### src/rtl/rv32_mtimer.sv
// RISC-V machine timer: 64-bit mtime/mtimecmp, an enable/prescaler control
// register and a single-beat LSU read/write port with registered responses.
module rv32_mtimer #(
  parameter int          DIV_WIDTH      = 8,
  parameter logic [63:0] RESET_MTIMECMP = 64'hFFFF_FFFF_FFFF_FFFF
) (
  input  logic        clk,
  input  logic        rst_n,
  input  logic        sel,
  input  logic [4:0]  addr,
  input  logic        rready,
  output logic        rvalid,
  input  logic        wvalid,
  output logic        wready,
  input  logic [3:0]  strb,
  input  logic [31:0] wdata,
  output logic [31:0] rdata,
  output logic        timer_irq
);

  localparam logic [2:0] IDX_MTIME_LO = 3'd0;
  localparam logic [2:0] IDX_MTIME_HI = 3'd1;
  localparam logic [2:0] IDX_CMP_LO   = 3'd2;
  localparam logic [2:0] IDX_CMP_HI   = 3'd3;
  localparam logic [2:0] IDX_CTRL     = 3'd4;

  logic [31:0]          mtime_lo_reg, mtime_lo_next;
  logic [31:0]          mtime_hi_reg, mtime_hi_next;
  logic [31:0]          cmp_lo_reg, cmp_lo_next;
  logic [31:0]          cmp_hi_reg, cmp_hi_next;
  logic                 en_reg, en_next;
  logic [DIV_WIDTH-1:0] div_reg, div_next;
  logic [DIV_WIDTH-1:0] presc_reg, presc_next;
  logic                 rvalid_reg, wready_reg, irq_reg, irq_next;
  logic [31:0]          rdata_reg, rdata_next;

  logic        wr_acc, rd_acc;
  logic [2:0]  idx;
  logic [31:0] wmask;
  logic        wr_mtime_lo, wr_mtime_hi, wr_cmp_lo, wr_cmp_hi, wr_ctrl;
  logic        tick;
  logic [63:0] mtime_inc;
  logic [31:0] ctrl_word;
  logic        unused_addr;

  assign idx         = addr[4:2];
  assign unused_addr = &{1'b0, addr[1:0]};

  // A write blocks a simultaneous read; the read retries next cycle.
  assign wr_acc = sel & wvalid & ~wready_reg;
  assign rd_acc = sel & rready & ~rvalid_reg & ~wr_acc;

  assign wr_mtime_lo = wr_acc && (idx == IDX_MTIME_LO);
  assign wr_mtime_hi = wr_acc && (idx == IDX_MTIME_HI);
  assign wr_cmp_lo   = wr_acc && (idx == IDX_CMP_LO);
  assign wr_cmp_hi   = wr_acc && (idx == IDX_CMP_HI);
  assign wr_ctrl     = wr_acc && (idx == IDX_CTRL);

  genvar gi;
  generate
    for (gi = 0; gi < 4; gi++) begin : g_wmask
      assign wmask[gi*8 +: 8] = {8{strb[gi]}};
    end
  endgenerate

  assign tick      = en_reg && (presc_reg == div_reg);
  assign mtime_inc = {mtime_hi_reg, mtime_lo_reg} + 64'd1;
  assign ctrl_word = (32'(div_reg) << 8) | 32'(en_reg);

  // DIV occupies bits [8 +: DIV_WIDTH]; each bit follows its byte strobe.
  assign en_next = (wr_ctrl && strb[0]) ? wdata[0] : en_reg;
  generate
    for (gi = 0; gi < DIV_WIDTH; gi++) begin : g_div
      assign div_next[gi] = (wr_ctrl && wmask[8+gi]) ? wdata[8+gi] : div_reg[gi];
    end
  endgenerate

  always_comb begin
    presc_next = '0;
    if (en_reg && en_next && !tick) begin
      presc_next = presc_reg + DIV_WIDTH'(1);
    end
  end

  // A bus write to either mtime word suppresses that cycle's increment.
  always_comb begin
    mtime_lo_next = mtime_lo_reg;
    mtime_hi_next = mtime_hi_reg;
    if (wr_mtime_lo || wr_mtime_hi) begin
      if (wr_mtime_lo) begin
        mtime_lo_next = (mtime_lo_reg & ~wmask) | (wdata & wmask);
      end
      if (wr_mtime_hi) begin
        mtime_hi_next = (mtime_hi_reg & ~wmask) | (wdata & wmask);
      end
    end else if (tick) begin
      mtime_lo_next = mtime_inc[31:0];
      mtime_hi_next = mtime_inc[63:32];
    end
  end

  always_comb begin
    cmp_lo_next = cmp_lo_reg;
    cmp_hi_next = cmp_hi_reg;
    if (wr_cmp_lo) begin
      cmp_lo_next = (cmp_lo_reg & ~wmask) | (wdata & wmask);
    end
    if (wr_cmp_hi) begin
      cmp_hi_next = (cmp_hi_reg & ~wmask) | (wdata & wmask);
    end
  end

  assign irq_next = ({mtime_hi_reg, mtime_lo_reg} >= {cmp_hi_reg, cmp_lo_reg});

  // Read data reflects register state before this cycle's update.
  always_comb begin
    rdata_next = rdata_reg;
    if (rd_acc) begin
      case (idx)
        IDX_MTIME_LO: rdata_next = mtime_lo_reg;
        IDX_MTIME_HI: rdata_next = mtime_hi_reg;
        IDX_CMP_LO:   rdata_next = cmp_lo_reg;
        IDX_CMP_HI:   rdata_next = cmp_hi_reg;
        IDX_CTRL:     rdata_next = ctrl_word;
        default:      rdata_next = 32'd0;
      endcase
    end
  end

  always_ff @(posedge clk or negedge rst_n) begin
    if (!rst_n) begin
      mtime_lo_reg <= 32'd0;
      mtime_hi_reg <= 32'd0;
      cmp_lo_reg   <= RESET_MTIMECMP[31:0];
      cmp_hi_reg   <= RESET_MTIMECMP[63:32];
      en_reg       <= 1'b0;
      div_reg      <= '0;
      presc_reg    <= '0;
      rvalid_reg   <= 1'b0;
      wready_reg   <= 1'b0;
      rdata_reg    <= 32'd0;
      irq_reg      <= 1'b0;
    end else begin
      mtime_lo_reg <= mtime_lo_next;
      mtime_hi_reg <= mtime_hi_next;
      cmp_lo_reg   <= cmp_lo_next;
      cmp_hi_reg   <= cmp_hi_next;
      en_reg       <= en_next;
      div_reg      <= div_next;
      presc_reg    <= presc_next;
      rvalid_reg   <= rd_acc;
      wready_reg   <= wr_acc;
      rdata_reg    <= rdata_next;
      irq_reg      <= irq_next;
    end
  end

  assign rvalid    = rvalid_reg;
  assign wready    = wready_reg;
  assign rdata     = rdata_reg;
  assign timer_irq = irq_reg;

endmodule

### config.mk
export PLATFORM = asap7
export DESIGN_NAME = rv32_mtimer
export DESIGN_NICKNAME = d
export VERILOG_FILES = /design/src/rtl/rv32_mtimer.sv
export SDC_FILE = /design/constraint.sdc
export NUM_CORES = 1
export LEC_CHECK = 0
export ABC_AREA = 1
export CAP_MARGIN = 40
export CORE_MARGIN = 2.5
export CORE_UTILIZATION = 45
export CORNER = TC
export CTS_CLUSTER_SIZE = 10
export DETAILED_ROUTE_END_ITERATION = 12
export DONT_BUFFER_PORTS = 1
export GPL_TIMING_DRIVEN = 0
export SYNTH_ARGS = -nofsm -noshare
export SYNTH_HDL_FRONTEND = slang
export SYNTH_SLANG_ARGS = --single-unit
### constraint.sdc
# times in ps, capacitances in fF
create_clock -name clk -period 450 [get_ports clk]
set_clock_uncertainty 10 [all_clocks]
set_input_delay 22.5 -clock clk [delete_from_list [all_inputs] [get_ports clk]]
set_output_delay 22.5 -clock clk [all_outputs]
set_load 0.5 [all_outputs]
==> run_results.csv, run 1 <==
group,metric,value,unit
logic_synthesis,syn_area,198.6,sq um
global_route,grt_max_degree,92,
setup_path,required,514,ps
logic_synthesis,yosys_most_used_dff,"DFFASRHQNx1",
setup_path,critical_path_class,"flip-flop to flip-flop",
setup_path,start_kind,"flip-flop",
logic_synthesis,async_flop_share,100.0,%
placement,portBuffers,0,
sta,setup_viol,0,
clock_network,clk_pin_slew,17,ps
global_route,grt_pass1_vias,14310,
clock_network,cts_hold_buf,241,
logic_synthesis,avgSynthCellArea,0.1275,sq um
placement,hpwlAfterDp,4456,um
clock_network,clk_latency,98,ps
finish,fin_nets,2045,
global_route,grt_overflow,0,
clock_network,htreeDepth,4,
logic_synthesis,synth_cell_type_count,40,
die,die_height,26.01,um
placement,gp_congestion,0.6243,
clock_network,postCtsSetupRepairBufs,0,
sta,grt_setup_unrepaired,"false",
logic_synthesis,synth_top_cell_area_share,34.36,%
routing,m4_length,756,um
power_and_ir_drop,switchingPower,814.2,uW
logic_synthesis,ys_seq_area_share,34.36,%
clock_network,cts_tree,"built",
sta,drv_slew,0,
sta,hold_viol_final,0,
finish,multi_input_area,115.4,sq um
power_and_ir_drop,seq_power_share,35.9,%
finish,fin_cells,2165,
die,die_w,26.01,um
routing,ant_nets,0,
clock_network,clock_sinks,180,
die,rows,77,
setup_path,slowest_stage,"DFFASRHQNx1",
die,core_area,435.6,sq um
routing,drt-total-wl,6131,um
clock_network,cts_max_path_buffers,2,
routing,drt_iter0_markers,279,
placement,dp.cells,1891,
power_and_ir_drop,power_frac_comb,44.4,%
finish,syn_to_final_growth,17.81,%
die,ios,81,
global_route,grt_first_pass_wirelength,8850,um
finish,fillers,2462,
routing,drc,0,
setup_path,cp-end-kind,"flip-flop",
setup_path,critPathMostFrequentCell,"NAND2x2",
routing,wirelength_m2,2267,um
sta,min_period,433.7,ps
sta,slew_headroom,22.06,%
setup_path,crit_chain,"AND3x1, BUFx2, BUFx4f, NAND2x2, NAND2x2, INVx3, NAND2x2, NAND2x2, INVx6, BUFx6f, AOI21x1, AOI21x1",
die,design.die.area,676.3,sq um
sta,tightestPinTransition,249.4,ps
logic_synthesis,yosys-top-cells-area,"DFFASRHQNx1, NOR2x1, NAND2x1",
power_and_ir_drop,power.internal,1.211,mW
routing,vias,16400,
global_route,track_usage,10.84,%
routing,routedWlPerCell,2.832,um
logic_synthesis,ys.warnings.count,1,
finish,final_layout_size_suffix_gt1_share,26.90,%
setup_path,crit_path_max_incr_delay,60,ps
power_and_ir_drop,p_leak,167.1,nW
sta,fin_crit_sh,96.39,%
logic_synthesis,synth_common_cells,"INVx1, NOR2x1, DFFASRHQNx1",
power_and_ir_drop,peakVddDrop,4.473,mV
clock_network,clock-root-buffer,"BUFx4",
finish,fin_util,53.71,%
logic_synthesis,yosysMostFrequentCell,"INVx1",
power_and_ir_drop,power_density,8657,mW/mm^2
routing,via_per_inst,7.575,
setup_path,arrival,498,ps
die,start_util,45.59,%
worst_hold_path,min-delay-path-class,"input port to flip-flop",
logic_synthesis,postSynthCellCount,1558,
routing,wl_m3,2957,um
routing,firstDrtPassIters,4,
logic_synthesis,synth-seq-cells,180,
sta,holdWs,6.992,ps
setup_path,crit_fanout,10,
sta,fin_tns_setup,0,ps
sta,fmax,2306,MHz
run,cap_violations,0,
power_and_ir_drop,clock_power_share,19.7,%
logic_synthesis,synth_area_leader_cell,"DFFASRHQNx1",
clock_network,cts-buffers-inserted,17,
finish,regArea,68.23,sq um
power_and_ir_drop,p_sw_share,40.20,%
status,outcome,"finished, final reports clean",
finish,n_antenna_cell,0,
## final timing paths
kind	start	to	slack, ps	cells after the start
max in group asynchronous	rst_n	rdata[15]	275	7
hold reg to reg	rdata[8]	rdata[8]	47	1
setup reg to reg	wready	mtime_hi_reg[21]	16	12
min in group asynchronous	rst_n	cmp_hi_reg[22]	17	6
setup / recovery	wready	mtime_hi_reg[21]	16	12
hold / removal	sel	rdata[31]	7	4
## critical path, delay by kind of cell, from the launching register on
family | cells | cell delay, ps
AOI/OAI and AO/OA | 2 | 32
buffers and inverters | 5 | 132
DFF | 1 | 60
and+or+nand+nor | 5 | 162
## logic make-up after synthesis
group / synth area share [%]
flops: 34.36
buf+inv: 7.526
xor+xnor: 5.007
other cells: 0.02203
fa+ha+maj: 1.388
compound gates: 23.85
simple gates: 27.85
## power by group through the flow
stage	clock network (mW)	registers, mW	logic (mW)
floorplan	0	0.712	0.714
global placement	0	0.735	0.795
detailed placement	0	0.736	0.802
CTS	0.403	0.726	0.892
global route	0.418	0.734	0.943
finish	0.398	0.727	0.900
## placed cells by master, fill, tap and decap left out, types with 3 or more instances in the layout
cell type	n
AO22x1	19
AND2x2	35
NOR2x2	4
NAND2x1	146
OAI21x1	78
BUFx2	301
AND3x1	75
OR4x1	7
INVx3	3
BUFx3	4
OAI22x1	7
INVx4	4
AOI21x1	107
OR3x1	34
NAND2x2	9
DFFASRHQNx1	180
XOR2x2	34
NOR2x1	201
BUFx8	5
TIEHIx1	180
XNOR2x2	28
OA211x2	7
NAND3x1	22
INVx1	212
AOI22x1	10
BUFx10	18
MAJx2	21
OA22x2	18
AO21x1	137
AND4x1	18
OA21x2	31
NOR3x1	22
AO221x1	12
INVx6	3
INVx2	4
## stage by stage
stage	total power [mW]	setup WS, ps	instance area [sq um]
2_1_floorplan	1.426	101.6	206.4
3_3_place_gp	1.530	34.59	210.9
3_5_place_dp	1.538	35.66	210.9
4_1_cts	2.020	25.66	233.8
5_1_grt	2.096	8.669	234.0
6_report	2.025	16.26	234.0
## cell type report
cell class                      instances  share of cell area (%)
Clock inverter                          9                  0.3552
Tap cell                              154                   1.919
Inverter                              218                   4.144
Sequential cell                       180                   29.17
Multi-Input combinational cell       1091                   49.31
Timing Repair Buffer                  243                   7.659
Tie cell                              180                   3.365
Buffer                                 68                   2.244
Clock buffer                           22                   1.838
## metal layers
| layer | vias up | GRT usage [%] | share of wire, % |
|---|---|---|---|
| M1 | 5847 | - | - |
| M2 | 9269 | 25.27 | 37 |
| M3 | 1163 | 21.72 | 48 |
| M4 | 117 | 3.595 | 12 |
| M5 | 4 | 2.139 | 2.4 |
| M6 | 0 | 0 | 0.016 |
| M7 | - | 0 | 0 |
Note: power is estimated with default switching activity, not from simulation.
==> run 2, diff against run 1 <==
--- a/config.mk
+++ b/config.mk
@@ -14,6 +14,7 @@
 export DETAILED_ROUTE_END_ITERATION = 12
 export DONT_BUFFER_PORTS = 1
 export GPL_TIMING_DRIVEN = 0
+export HOLD_SLACK_MARGIN = 8.0
 export SYNTH_ARGS = -nofsm -noshare
 export SYNTH_HDL_FRONTEND = slang
 export SYNTH_SLANG_ARGS = --single-unit
==> constraint.sdc (replaced) <==
# times in ps, capacitances in fF
create_clock -name clk -period 460 [get_ports clk]
set_clock_uncertainty 10 [all_clocks]
set_input_delay 23 -clock clk [delete_from_list [all_inputs] [get_ports clk]]
set_output_delay 23 -clock clk [all_outputs]
set_load 0.5 [all_outputs]
==> run_results.csv, run 2 (same netlist as run 1, synthesis figures left out) <==
group,metric,value,unit
sta,setup_viol,0,
die,die_height,26.01,um
routing,via_per_inst,7.472,
routing,routedWlPerCell,2.794,um
sta,fmax,2224,MHz
setup_path,crit_fanout,10,
finish,syn_to_final_growth,19.73,%
power_and_ir_drop,p_sw_share,40.19,%
finish,final_layout_size_suffix_gt1_share,28.72,%
sta,fin_crit_sh,97.74,%
power_and_ir_drop,p_leak,172.0,nW
setup_path,crit_chain,"AND3x1, BUFx4f, BUFx2, NAND2x2, NAND2x2, INVx3, NAND2x2, NAND2x2, BUFx2, OAI21x1, OAI21x1, BUFx2",
run,cap_violations,0,
clock_network,cts_max_path_buffers,2,
setup_path,slowest_stage,"DFFASRHQNx1",
sta,fin_tns_setup,0,ps
setup_path,required,538,ps
die,design.die.area,676.3,sq um
routing,drt-total-wl,6188,um
finish,n_antenna_cell,0,
clock_network,clk_latency,100,ps
die,start_util,45.59,%
routing,ant_nets,0,
global_route,track_usage,10.92,%
global_route,grt_first_pass_wirelength,8931,um
clock_network,cts_tree,"built",
routing,drt_iter0_markers,330,
placement,place_area,210.9,sq um
finish,fillers,2441,
routing,vias,16550,
setup_path,cp-end-kind,"flip-flop",
power_and_ir_drop,power_density,8371,mW/mm^2
clock_network,clk_pin_slew,18,ps
power_and_ir_drop,switchingPower,799.8,uW
routing,drc,0,
sta,min_period,449.6,ps
setup_path,crit_path_max_incr_delay,60,ps
status,outcome,"finished, final reports clean",
global_route,grt_max_degree,104,
clock_network,clock_sinks,180,
power_and_ir_drop,clock_power_share,19.6,%
die,core_area,435.6,sq um
clock_network,htreeDepth,4,
clock_network,clock-root-buffer,"BUFx4",
sta,tightestPinTransition,222.5,ps
routing,firstDrtPassIters,4,
setup_path,start_kind,"flip-flop",
power_and_ir_drop,seq_power_share,35.8,%
setup_path,critPathTopFamily,"buffers and inverters",
setup_path,arrival,527,ps
power_and_ir_drop,power.internal,1.190,mW
die,rows,77,
setup_path,critPathBufInv,5,
setup_path,critPathMostFrequentCell,"NAND2x2",
setup_path,critical_path_class,"flip-flop to flip-flop",
clock_network,cts-buffers-inserted,17,
finish,fin_nets,2095,
placement,gp_congestion,0.6243,
finish,layout_common_cells,"BUFx2, INVx1, NOR2x1",
finish,multi_input_area,115.4,sq um
placement,portBuffers,0,
sta,hold_viol_final,0,
worst_hold_path,min-delay-path-class,"input port to flip-flop",
clock_network,postCtsSetupRepairBufs,0,
die,die_w,26.01,um
placement,hpwlAfterDp,4456,um
power_and_ir_drop,peakVddDrop,3.601,mV
sta,drv_slew,0,
die,ios,81,
sta,slew_headroom,30.46,%
global_route,grt_overflow,0,
finish,mostFrequentLayoutCell,"BUFx2",
finish,final_area,237.8,sq um
power_and_ir_drop,power_frac_comb,44.6,%
finish,regArea,68.23,sq um
global_route,grt_pass1_vias,14610,
sta,grt_setup_unrepaired,"false",
## run 2: per-layer routing
layer	routed length [um]	global-route usage [%]	part of all wire, %	up-vias
M7	0	0	0	-
M6	0	0	0	0
M5	157	2.285	2.5	0
M4	766	3.487	12	118
M3	2997	21.94	48	1194
M2	2266	25.45	37	9292
M1	-	-	-	5947
## run 2: worst reg2reg max path: cells and delay by family (launching register included)
family	cells	stage delay (ps)
buffers and inverters	5	170
flip-flops	1	60
AND/OR/NAND/NOR	5	161
AO/OA/AOI/OAI	2	45
## run 2: final timing paths
path / from / endpoint / slack [ps] / cells past startpoint
setup / recovery: wready / mtime_lo_reg[23] / 10 / 12
hold / removal: wdata[19] / cmp_hi_reg[19] / 14 / 6
setup reg to reg: wready / mtime_lo_reg[23] / 10 / 12
hold reg to reg: rdata[8] / rdata[8] / 47 / 1
max in group asynchronous: rst_n / cmp_lo_reg[17] / 304 / 7
min in group asynchronous: rst_n / cmp_hi_reg[1] / 20 / 6
## run 2: power by group through the flow
stage | Combinational (mW) | Clock, mW | Sequential, mW
2_1_floorplan | 0.699 | 0 | 0.696
3_3_place_gp | 0.778 | 0 | 0.719
3_5_place_dp | 0.785 | 0 | 0.720
4_1_cts | 0.880 | 0.394 | 0.710
5_1_grt | 0.931 | 0.409 | 0.718
6_report | 0.889 | 0.390 | 0.712
## run 2: area by class of cell
cell class / count / area share, %
Clock buffer: 22 / 1.809
Tap cell: 154 / 1.889
Buffer: 68 / 2.208
Inverter: 218 / 4.078
Tie cell: 180 / 3.311
Sequential cell: 180 / 28.70
Multi-Input combinational cell: 1091 / 48.54
Clock inverter: 9 / 0.3495
Timing Repair Buffer: 293 / 9.113
## run 2: what timing repair did
item,4_1_cts,5_1_grt
hold endpoints to repair,344,1
setup endpoints to repair,0,3
hold buffers,292,1
## run 2: metrics by stage
step / std cells / power [mW] / hold slack, ps / util [%] / worst slack (ps)
floorplan: 1737 / 1.395 / -13.67 / - / 111.6
global placement: 1891 / 1.496 / 5.720 / 48.42 / 44.59
detailed placement: 1891 / 1.504 / 6.353 / 48.42 / 45.66
CTS: 2214 / 1.983 / 8.254 / 54.55 / 8.687
global route: 2215 / 2.059 / 8.078 / 54.58 / 0.3936
finish: 2215 / 1.990 / 13.65 / 54.58 / 10.39
==> run 3, diff against run 2 <==
==> constraint.sdc (replaced) <==
# times in ps, capacitances in fF
create_clock -name clk -period 410 [get_ports clk]
set_clock_uncertainty 10 [all_clocks]
set_input_delay 20.5 -clock clk [delete_from_list [all_inputs] [get_ports clk]]
set_output_delay 20.5 -clock clk [all_outputs]
set_load 0.5 [all_outputs]
==> run_results.csv, run 3 (same netlist as run 1, synthesis figures left out) <==
group,metric,value,unit
power_and_ir_drop,switchingPower,899.3,uW
setup_path,critPathBufInv,3,
global_route,track_usage,10.93,%
setup_path,crit_fanout,10,
power_and_ir_drop,power.internal,1.337,mW
finish,mostFrequentLayoutCell,"BUFx2",
finish,final_layout_size_suffix_gt1_share,29.28,%
routing,drt_iter0_markers,317,
setup_path,start_kind,"flip-flop",
clock_network,cts-buffers-inserted,17,
routing,wirelength_m2,2277,um
routing,m4_length,769,um
routing,drt-total-wl,6202,um
finish,final_area,239.1,sq um
setup_path,crit_path_max_incr_delay,60,ps
placement,post-place-ws,-4.342,ps
power_and_ir_drop,power_density,9356,mW/mm^2
setup_path,critPathTopFamily,"simple AND/OR/NAND/NOR gates",
finish,n_antenna_cell,0,
clock_network,clk_pin_slew,18,ps
finish,fin_cells,2224,
power_and_ir_drop,p_sw_share,40.21,%
routing,vias,16620,
sta,tightestPinTransition,279.9,ps
sta,slew_headroom,12.55,%
sta,setup_slack,9.603,ps
placement,dp.cells,1891,
sta,grt_setup_unrepaired,"false",
setup_path,slowest_stage,"DFFASRHQNx1",
routing,drc,0,
setup_path,arrival,463,ps
setup_path,critical_path_class,"flip-flop to flip-flop",
clock_network,cts_max_path_buffers,2,
die,die_w,26.01,um
setup_path,required,473,ps
clock_network,htreeDepth,4,
die,rows,77,
placement,place_area,210.9,sq um
setup_path,crit_chain,"AND3x1, BUFx4f, NAND2x2, NAND2x2, INVx3, NAND2x2, NAND2x2, NOR2x2, BUFx3, NAND2x1, OAI21x1",
worst_hold_path,min-delay-path-class,"input port to flip-flop",
finish,fin_nets,2104,
power_and_ir_drop,seq_power_share,35.7,%
status,outcome,"finished, final reports clean",
sta,hold_viol_final,0,
placement,gp_congestion,0.6243,
setup_path,cp-end-kind,"flip-flop",
sta,drv_slew,0,
sta,fmax,2498,MHz
finish,syn_to_final_growth,20.38,%
routing,ant_nets,0,
routing,via_per_inst,7.473,
clock_network,clock_sinks,180,
power_and_ir_drop,p_leak,173.4,nW
global_route,grt_max_degree,117,
routing,firstDrtPassIters,4,
clock_network,clock-root-buffer,"BUFx4",
run,cap_violations,0,
sta,min_period,400.4,ps
power_and_ir_drop,power_frac_comb,44.7,%
sta,holdWs,15.85,ps
placement,hpwlAfterDp,4456,um
sta,setup_viol,0,
die,core_area,435.6,sq um
power_and_ir_drop,peakVddDrop,4.045,mV
global_route,grt_first_pass_wirelength,8934,um
routing,wl_m3,2993,um
clock_network,clk_latency,99,ps
sta,fin_crit_sh,97.66,%
global_route,grt_overflow,0,
die,design.die.area,676.3,sq um
die,start_util,45.59,%
setup_path,critPathMostFrequentCell,"NAND2x2",
die,ios,81,
power_and_ir_drop,clock_power_share,19.6,%
placement,portBuffers,0,
finish,layout_common_cells,"BUFx2, INVx1, NOR2x1",
routing,routedWlPerCell,2.789,um
die,die_height,26.01,um
clock_network,cts_tree,"built",
global_route,grt_pass1_vias,14600,
==> run 3: repair_timing <==
item / in CTS / in global routing
hold buffers: 297 / 0
setup buffers: 0 / 4
hold endpoints to repair: 344 / 0
endpoints found under the setup margin: 6 / 44
cloned: 0 / 1
pin swaps: 1 / 5
==> run 3: worst paths after layout <==
kind	start	to	slack (ps)	cells after the start
setup reg to reg	wready	mtime_lo_reg[14]	10	11
min in group asynchronous	rst_n	cmp_lo_reg[4]	31	7
setup / recovery	wready	mtime_lo_reg[14]	10	11
max in group asynchronous	rst_n	presc_reg[6]	234	8
hold reg to reg	rdata[8]	rdata[8]	47	1
hold / removal	strb[0]	mtime_lo_reg[1]	16	7
==> run 3: routing by layer <==
| layer | GRT usage, % | part of all wire [%] | vias up |
|---|---|---|---|
| M1 | - | - | 5964 |
| M2 | 25.42 | 37 | 9371 |
| M3 | 21.94 | 48 | 1178 |
| M4 | 3.453 | 12 | 104 |
| M5 | 2.355 | 2.6 | 3 |
| M6 | 0 | 0.016 | 0 |
| M7 | 0 | 0 | - |
==> run 3: tightest hold or removal path: stages <==
cell and delay [ps]:
BUFx2 15, BUFx2 19, BUFx2 24, AND3x1 22
AOI21x1 9, OR3x1 16, NAND2x1 7
==> run 3: area by class of cell <==
class,instances,area (sq um)
Fill cell,2455,196.5
Buffer,68,5.322
Inverter,218,9.696
Multi-Input combinational cell,1092,116.0
Tap cell,154,4.491
Sequential cell,180,68.23
Clock inverter,9,0.8311
Clock buffer,22,4.301
Tie cell,180,7.873
Timing Repair Buffer,301,22.31
==> run 3: power groups by stage <==
stage | sequential [mW] | combinational (mW) | clock, mW
after floorplan | 0.781 | 0.784 | 0
after global routing | 0.807 | 1.05 | 0.460
final | 0.799 | 1.00 | 0.438
after detailed placement | 0.807 | 0.880 | 0
after CTS | 0.796 | 0.988 | 0.442
after global placement | 0.806 | 0.873 | 0
==> run 3: metrics by stage <==
step                      utilization (%)  power (mW)  setup TNS [ps]
final                               54.88       2.237               0
after global routing                54.88       2.313               0
after CTS                           54.67       2.226               0
after detailed placement            48.42       1.688          -7.171
after global placement              48.42       1.679          -8.794
after floorplan                         -       1.566               0
